--- src/rtl/spi_pkg.sv ---
// spi_pkg: shared SPI state encoding, spcon bit positions and default transfer width
package spi_pkg;
  typedef enum logic [1:0] {IDLE, SETUP, XFER, HOLD} spi_state_e;
  localparam int SPCON_CPOL = 2;
  localparam int SPCON_CPHA = 1;
  localparam int SPI_DATA_W = 8;
endpackage

--- src/rtl/spi_baud_gen.sv ---
// spi_baud_gen: sck half-period down-counter (ports: clk, rst, en count enable, load zeroes counter, reload half-period-1, tick when count hits zero)
module spi_baud_gen #(
  parameter int DIV_W = 8
) (
  input  logic             clk,
  input  logic             rst,
  input  logic             en,
  input  logic             load,
  input  logic [DIV_W-1:0] reload,
  output logic             tick
);
  logic [DIV_W-1:0] div_cnt_q, div_cnt_d;
  always_comb begin
    tick = en && div_cnt_q == '0;
    div_cnt_d = load ? '0 : tick ? reload : en ? div_cnt_q - DIV_W'(1) : div_cnt_q;
  end
  always_ff @(posedge clk) div_cnt_q <= rst ? '0 : div_cnt_d;
endmodule

--- src/rtl/spi_master.sv ---
// spi_master: single-byte SPI master (ports: clk, rst, start/data/spcon/spibr from CPU, miso in; mosi/sck/ssn pins, rx_data/busy/done status out)
module spi_master
  import spi_pkg::*;
#(
  parameter int DATA_W = SPI_DATA_W,
  parameter int DIV_W  = 8
) (
  input  logic              clk,
  input  logic              rst,
  input  logic              start,
  input  logic [DATA_W-1:0] data,
  input  logic [7:0]        spcon,
  input  logic [DIV_W-1:0]  spibr,
  input  logic              miso,
  output logic              mosi,
  output logic              sck,
  output logic              ssn,
  output logic [DATA_W-1:0] rx_data,
  output logic              busy,
  output logic              done
);
  localparam int EW = $clog2(2 * DATA_W + 1);
  localparam logic [EW-1:0] LAST_EDGE = EW'(2 * DATA_W);
  spi_state_e state_q, state_d;
  logic [DATA_W-1:0] tx_sh_q, tx_sh_d, rx_sh_q, rx_sh_d, rx_data_q, rx_data_d;
  logic [EW-1:0] edge_cnt_q, edge_cnt_d, edge_n;
  logic [DIV_W-1:0] br_q, br_d;
  logic arm_q, arm_d, cpol_q, cpol_d, cpha_q, cpha_d;
  logic mosi_q, mosi_d, sck_q, sck_d, ssn_q, ssn_d, busy_q, busy_d, done_q, done_d;
  logic accept, tick, edge_ev, last, unused_spcon;
  assign unused_spcon = ^{spcon[7:3], spcon[0]};
  spi_baud_gen #(.DIV_W(DIV_W)) u_baud (
    .clk(clk),
    .rst(rst),
    .en(state_q != IDLE),
    .load(accept),
    .reload(br_q),
    .tick(tick)
  );
  // The first tick after start only opens the setup half-period (arm); sck edges begin on the next one.
  // A start in the done cycle is refused so the earliest new transfer begins the cycle after done.
  always_comb begin
    state_d = state_q;
    tx_sh_d = tx_sh_q;
    rx_sh_d = rx_sh_q;
    rx_data_d = rx_data_q;
    edge_cnt_d = edge_cnt_q;
    br_d = br_q;
    arm_d = arm_q;
    cpol_d = cpol_q;
    cpha_d = cpha_q;
    mosi_d = mosi_q;
    sck_d = sck_q;
    ssn_d = ssn_q;
    busy_d = busy_q;
    done_d = 1'b0;
    accept = start && state_q == IDLE && !done_q;
    edge_n = edge_cnt_q + EW'(1);
    last = edge_n == LAST_EDGE;
    edge_ev = tick && (state_q == XFER || (state_q == SETUP && arm_q));
    if (state_q == IDLE) sck_d = spcon[SPCON_CPOL];
    if (accept) begin
      state_d = SETUP;
      tx_sh_d = spcon[SPCON_CPHA] ? data : data << 1;
      mosi_d = spcon[SPCON_CPHA] ? mosi_q : data[DATA_W-1];
      cpol_d = spcon[SPCON_CPOL];
      cpha_d = spcon[SPCON_CPHA];
      br_d = spibr;
      edge_cnt_d = '0;
      arm_d = 1'b0;
      ssn_d = 1'b0;
      busy_d = 1'b1;
    end
    if (state_q == SETUP && tick) arm_d = 1'b1;
    if (edge_ev) begin
      sck_d = ~sck_q;
      edge_cnt_d = edge_n;
      state_d = last ? HOLD : XFER;
      if (edge_n[0] ^ cpha_q) rx_sh_d = {rx_sh_q[DATA_W-2:0], miso};
      if (cpha_q ? edge_n[0] : !edge_n[0] && !last) begin
        mosi_d = tx_sh_q[DATA_W-1];
        tx_sh_d = tx_sh_q << 1;
      end
    end
    if (state_q == HOLD && tick) begin
      state_d = IDLE;
      ssn_d = 1'b1;
      busy_d = 1'b0;
      done_d = 1'b1;
      rx_data_d = rx_sh_q;
    end
  end
  always_ff @(posedge clk) begin
    if (rst) begin
      state_q <= IDLE;
      tx_sh_q <= '0;
      rx_sh_q <= '0;
      rx_data_q <= '0;
      edge_cnt_q <= '0;
      br_q <= '0;
      arm_q <= 1'b0;
      cpol_q <= 1'b0;
      cpha_q <= 1'b0;
      mosi_q <= 1'b0;
      sck_q <= 1'b0;
      ssn_q <= 1'b1;
      busy_q <= 1'b0;
      done_q <= 1'b0;
    end else begin
      state_q <= state_d;
      tx_sh_q <= tx_sh_d;
      rx_sh_q <= rx_sh_d;
      rx_data_q <= rx_data_d;
      edge_cnt_q <= edge_cnt_d;
      br_q <= br_d;
      arm_q <= arm_d;
      cpol_q <= cpol_d;
      cpha_q <= cpha_d;
      mosi_q <= mosi_d;
      sck_q <= sck_d;
      ssn_q <= ssn_d;
      busy_q <= busy_d;
      done_q <= done_d;
    end
  end
  assign mosi = mosi_q;
  assign sck = sck_q;
  assign ssn = ssn_q;
  assign rx_data = rx_data_q;
  assign busy = busy_q;
  assign done = done_q;
endmodule
--- config.mk ---
export PLATFORM = asap7
export DESIGN_NAME = spi_master
export DESIGN_NICKNAME = d
export VERILOG_FILES = /design/src/rtl/spi_pkg.sv /design/src/rtl/spi_baud_gen.sv /design/src/rtl/spi_master.sv
export SDC_FILE = /design/constraint.sdc
export NUM_CORES = 1
export LEC_CHECK = 0
export ABC_AREA = 1
export BUFFER_PORTS_ARGS = -buffer_cell BUFx4_ASAP7_75t_R
export CORE_MARGIN = 0.75
export CORE_UTILIZATION = 44
export CORNER = TC
export CTS_CLUSTER_DIAMETER = 20
export CTS_CLUSTER_SIZE = 20
export DETAILED_ROUTE_END_ITERATION = 6
export GPL_TIMING_DRIVEN = 0
export PLACE_DENSITY = 0.64
export SETUP_SLACK_MARGIN = 2.0
export SYNTH_ARGS = -nofsm -noshare
export SYNTH_HDL_FRONTEND = slang
export SYNTH_SLANG_ARGS = --single-unit
--- constraint.sdc ---
# times in ps, capacitances in fF
create_clock -name clk -period 540 [get_ports clk]
set_clock_uncertainty 5 [all_clocks]
set_input_delay 54 -clock clk [delete_from_list [all_inputs] [get_ports clk]]
set_output_delay 54 -clock clk [all_outputs]
set_load 0.5 [all_outputs]
==> results of run 1 <==
## worst min path at each step
| stage | from | endpoint | slack (ps) | cells past startpoint |
|---|---|---|---|---|
| after global placement | ssn | ssn | 47 | 1 |
| final | miso | rx_sh_q[0] | 14 | 3 |
| after detailed placement | ssn | ssn | 48 | 1 |
| after global routing | miso | rx_sh_q[0] | 10 | 3 |
| after floorplan | ssn | ssn | 46 | 1 |
| after CTS | miso | rx_sh_q[0] | 12 | 3 |
## state kept, by name, summed over array words and instances (netlist names), 2 cells and up
signal / count
tx_sh_q: 8
state_q: 2
u_baud.div_cnt_q: 8
edge_cnt_q: 5
br_q: 8
rx_sh_q: 8
rx_data: 8
## through the flow
stage	hold slack, ps	setup WS [ps]
after floorplan	45.7	260
after global placement	47.1	229
after detailed placement	47.8	228
after CTS	12.0	218
after global routing	9.81	206
final	14.3	221
## power by group through the flow
stage | registers [µW] | clock network, µW | logic (µW)
2_1_floorplan | 133 | 0 | 45.3
3_3_place_gp | 133 | 0 | 55.0
3_5_place_dp | 133 | 0 | 55.3
4_1_cts | 128 | 79.3 | 55.4
5_1_grt | 128 | 82.5 | 57.9
6_report | 128 | 78.2 | 55.0
## per-layer routing
metal | wire length [µm] | global-route usage, % | vias to the layer above
M1 | - | - | 1229
M2 | 355 | 17.5 | 1539
M3 | 348 | 14.3 | 77
M4 | 32 | 1.86 | 20
M5 | 17 | 1.87 | 0
M6 | 0 | 0 | 0
M7 | 0 | 0 | -
## layout make-up
cell class              count  area share, %
well taps                  74           4.18
multi-input cells         232           49.1
inverters                  51           4.52
plain buffers              19           3.19
repair buffers             32           6.33
flip-flops and latches     54           30.5
clock buffers               8           2.18
## worst reg2reg max path, stage by stage (launching register included)
cell and delay (ps):
DFFHQNx1 81, NAND2x2 39, NAND3x2 37, INVx4 15, NAND2x2 32, INVx5 24
NAND2x2 35, NAND2x1 20, AOI21x1 13
## synth_stat cells, types with 5 or more instances
cell,number,area [µm²]
DFFHQNx1,54,15.7
INVx1,49,2.14
AOI21x1,46,5.37
NAND2x1,38,3.32
OAI21x1,36,4.20
NOR2x1,23,2.01
AND2x2,17,1.49
AO21x1,16,1.40
NAND3x1,15,2.41
OR3x1,11,0.962
BUFx2,9,0.656
BUFx3,7,0.612
OA211x2,7,0.816
XOR2x2,5,0.802
## cell families (layout without fill, tap and decap cells)
group	after synthesis	in the layout	share of synthesized area [%]
AO/OA/AOI/OAI	112	112	28.1
XOR/XNOR	5	5	1.78
buffers and inverters	70	110	8.83
flip-flops	54	54	34.9
AND/OR/NAND/NOR	115	115	26.4
==> results.txt, run 1 <==
reg2reg path depth: 8
CP Class: reg -> reg
num ports: 41
Reg2Reg Launch Point: state_q[1]
Min-Delay Path Class: in -> reg
crit path buf inv count: 2
Worst-Skew Late Latency: 63 ps
DP Wirelength: 560 µm
total power: 261 µW
share of the yosys chip area belonging to registers: 34.9%
share of synthesized registers carrying an async set or reset: 0%
Resize count post-CTS: 0
Period minus WS final: 319 ps
Starting Density: 44.7%
slowest library cell on the worst path: DFFHQNx1
Root Driver: BUFx2
Clock Pin Slew Worst Setup and Hold Paths: 50 ps
Die X-Extent: 11.6 µm
power per cell area: 5050 mW/mm²
Num CTS Buffers: 5
post-route cell area: 51.6 µm²
CP arrival: 357 ps
Critical Path Stages: 8
Worst Setup SP: state_q[1]
Syn Nets: 384
Reg power frac: 49.0%
clock share of power: 30.0%
RSZ-0062 raised after global routing: false
worst path cell trace: NAND2x2, NAND3x2, INVx4, NAND2x2, INVx5, NAND2x2, NAND2x1, AOI21x1
RePlAce Congestion: 0.548
Avg Inst Size Synth: 0.127 µm²
fillers: 572
multi-input combinational cell area: 25.3 µm²
total track usage: 7.29%
Slew @ Worst Pin: 109 ps
port buffer count: 32
Slew Viols, Final: 0
# hold bufs at CTS: 0
nature of the critical path startpoint: register
Crit Path Max Fanout: 10
Critical Path Sink: rx_data[5]
largest net degree at the start of global routing: 17
slowest stage delay, CP: 81 ps
ratio of cells with drive above 1 in the final layout: 25.5%
Main synth FF type: DFFHQNx1
Antenna Nets Post-Route: 0
via count: 2865
commonest non-fill, non-tap cell in the layout: DFFHQNx1
most frequent cells in the layout: DFFHQNx1 (54), INVx1 (49), AOI21x1 (46), NAND2x1 (38), OAI21x1 (36)
Psw: 75.0 µW
CTS tree: built
Final period util: 59.0%
dpl cells: 462
post-CTS setup buffer count: 0
Worst slew margin: 66.0%
Final #Nets: 423
placeable core region: 101 µm²
Max Cap Viol: 0
peak supply drop: 1.62 mV
status: complete, no violations
storage element area: 15.7 µm²
Leakage: 0.0442 µW
Chip Height: 11.6 µm
DRT Wirelength: 753 µm
family with the most delay on the worst path: simple AND/OR/NAND/NOR gates
Crit path top cell by count: NAND2x2
Starting DRT DRC Count: 36
Netlist cell types: 27
FF-to-FF setup slack: 221 ps
drt drc: 0
Final TNS setup: 0 ps
DIE AREA: 135 µm²
diodes inserted: 0
FMAX: 3.14 GHz
global route overflow: 0
Netlist Area Pre-Place: 45.1 µm²
first-pass GRT wire length: 1.29 mm
element type at the critical path end: register
Syn Inst Count: 356
Finished Layout Cells: 470
Sw Ratio: 28.8%
Internal Power: 186 µW
placed cell areas: 50.5 µm²
Rows: 37
Critical R2R Capture: rx_data[5]
H-tree levels: 2
maximum clock insertion buffer count: 2
drt first pass iters: 2
Area Overhead vs Synth: 14.5%
Via density: 6.10
clock sink count: 54
Synth Warn #: 1
Req. time, crit path: 578 ps
FF+latch count, synth: 54
Final Util: 51.2%
vias in the first global route: 2937
logic gate share of total power: 21.1%
Wirelength per Cell: 1.60 µm
final setup fails: 0
final hold violation count: 0
(Power assumes the default switching activity.)
==> run 2: changes to the inputs <==
==> constraint.sdc (replaced) <==
# times in ps, capacitances in fF
create_clock -name clk -period 300 [get_ports clk]
set_clock_uncertainty 5 [all_clocks]
set_input_delay 30 -clock clk [delete_from_list [all_inputs] [get_ports clk]]
set_output_delay 30 -clock clk [all_outputs]
set_load 0.5 [all_outputs]
==> results.txt, run 2 (same netlist as run 1, synthesis figures left out) <==
status: complete, no violations
Area Overhead vs Synth: 18.8%
Starting Density: 44.7% (unchanged)
Chip Height: 11.6 µm (unchanged)
commonest non-fill, non-tap cell in the layout: DFFHQNx1
Req. time, crit path: 338 ps (-240 ps)
final setup fails: 0 (unchanged)
reg2reg path depth: 6 (-2)
CTS tree: built
RSZ-0062 raised after global routing: false
power per cell area: 8890 mW/mm² (+76%)
Wirelength per Cell: 1.61 µm (+0.22%)
Final #Nets: 445 (+5.2%)
hold path cells: 4 (+1)
DP Wirelength: 560 µm (unchanged)
diodes inserted: 0 (unchanged)
Via density: 6.08 (-0.24%)
Finished Layout Cells: 492 (+4.7%)
M2 global-route usage: 17.8% (+0.35 points)
first-pass GRT wire length: 1.34 mm (+4.0%)
CP arrival: 327 ps (-30 ps)
drt first pass iters: 2 (unchanged)
vias in the first global route: 3012 (+2.6%)
Starting DRT DRC Count: 32 (-11%)
Crit Path Max Fanout: 10 (unchanged)
Leakage: 0.0470 µW (+6.5%)
element type at the critical path end: register
Clock Pin Slew Worst Setup and Hold Paths: 52 ps (+2 ps)
Min-Delay Path Class: in -> reg
Max Cap Viol: 0 (unchanged)
final hold violation count: 0 (unchanged)
FF-to-FF setup slack: 11 ps (-210 ps)
setup ws final: 11.3 ps (-210 ps)
port buffer count: 32 (unchanged)
Period minus WS final: 289 ps (-29.9 ps)
Hold Crit Start: miso
peak supply drop: 3.22 mV (+99%)
drt drc: 0 (unchanged)
DIE AREA: 135 µm² (unchanged)
nature of the critical path startpoint: register
Final period util: 96.2% (+37 points)
Reg2Reg Launch Point: u_baud.div_cnt_q[1]
dpl cells: 462 (unchanged)
H-tree levels: 2 (unchanged)
global route overflow: 0 (unchanged)
FMAX: 3.46 GHz (+10%)
maximum clock insertion buffer count: 2 (unchanged)
pre-CTS WS: -11.2 ps (-239 ps)
Root Driver: BUFx2
via count: 2992 (+4.4%)
CP Class: reg -> reg
Critical R2R Capture: tx_sh_q[7]
Antenna Nets Post-Route: 0 (unchanged)
num ports: 41 (unchanged)
clock sink count: 54 (unchanged)
RePlAce Congestion: 0.548 (unchanged)
routing usage on M4: 1.98% (+0.12 points)
largest net degree at the start of global routing: 17 (unchanged)
grt peak-use layer: M2
placeable core region: 101 µm² (unchanged)
Die X-Extent: 11.6 µm (unchanged)
Rows: 37 (unchanged)
DRT Wirelength: 790 µm (+4.9%)
Worst slew margin: 66.0% (about the same)
Worst-Skew Late Latency: 62 ps (about the same)
most frequent cells in the layout: DFFHQNx1 (54), INVx1 (49), AOI21x1 (46), NAND2x1 (38), OAI21x1 (36)
Num CTS Buffers: 5 (unchanged)
total track usage: 7.60% (+0.32 points)
Slew @ Worst Pin: 109 ps (+0.0270 ps)
ratio of cells with drive above 1 in the final layout: 29.4% (+3.9 points)
Fin Hold WS: 7.32 ps (-6.98 ps)
M3 Resource Use GR: 15.4% (+1.1 points)
hold path endpoint: rx_sh_q[0]
Slew Viols, Final: 0 (unchanged)
[run 2: worst max-delay path: stages, from the launching register on]
cell and delay, ps:
DFFHQNx1 77, NAND3x1 34, NOR3x1 38, NAND3x2 39, BUFx3 43, NAND2x1 17
AOI21x1 13
[run 2: per-stage QoR]
| step | power, µW | instance area, µm² | utilization, % | TNS [ps] |
|---|---|---|---|---|
| 2_1_floorplan | 320 | 45.1 | - | 0 |
| 3_3_place_gp | 339 | 50.5 | 50.1 | -85.8 |
| 3_5_place_dp | 339 | 50.5 | 50.1 | -96.3 |
| 4_1_cts | 478 | 53.1 | 52.7 | 0 |
| 5_1_grt | 490 | 53.5 | 53.1 | 0 |
| 6_report | 476 | 53.5 | 53.1 | 0 |
[run 2: cell type report]
class | count | area, µm²
Fill cell | 576 | 47.4
Tap cell | 74 | 2.16
Sequential cell | 54 | 15.7
Timing Repair Buffer | 53 | 5.00
Inverter | 51 | 2.33
Buffer | 19 | 1.68
Multi-Input combinational cell | 233 | 25.5
Clock buffer | 8 | 1.12
[run 2: metal layers]
layer / vias to the layer above / wire length (µm)
M7: - / 0
M6: 0 / 0
M5: 0 / 16
M4: 18 / 31
M3: 79 / 373
M2: 1621 / 369
M1: 1274 / -
[run 2: worst max-delay path by stage]
stage,from,endpoint,depth (start not counted)
floorplan,state_q[1],rx_data[0],8
global placement,state_q[1],rx_data[5],8
detailed placement,state_q[1],rx_data[5],8
CTS,state_q[1],rx_sh_q[5],9
global route,u_baud.div_cnt_q[1],rx_data[2],7
finish,u_baud.div_cnt_q[1],tx_sh_q[7],6
[run 2: power by group]
group | switching (µW) | total (µW) | internal [µW] | leakage, µW
Combinational | 59.5 | 106 | 46.2 | 0.0335
Sequential | 6.71 | 230 | 223 | 0.0120
Clock | 70.5 | 140 | 70.0 | 0.00150
[run 2: timing repair]
item | 4_1_cts | 5_1_grt
hold endpoints to repair | 12 | 1
setup buffers | 7 | 3
hold buffers | 10 | 1
endpoints found under the setup margin | 28 | 25
gates cloned | 1 | 0
pin swaps | 3 | 0
gates resized for setup | 1 | 2
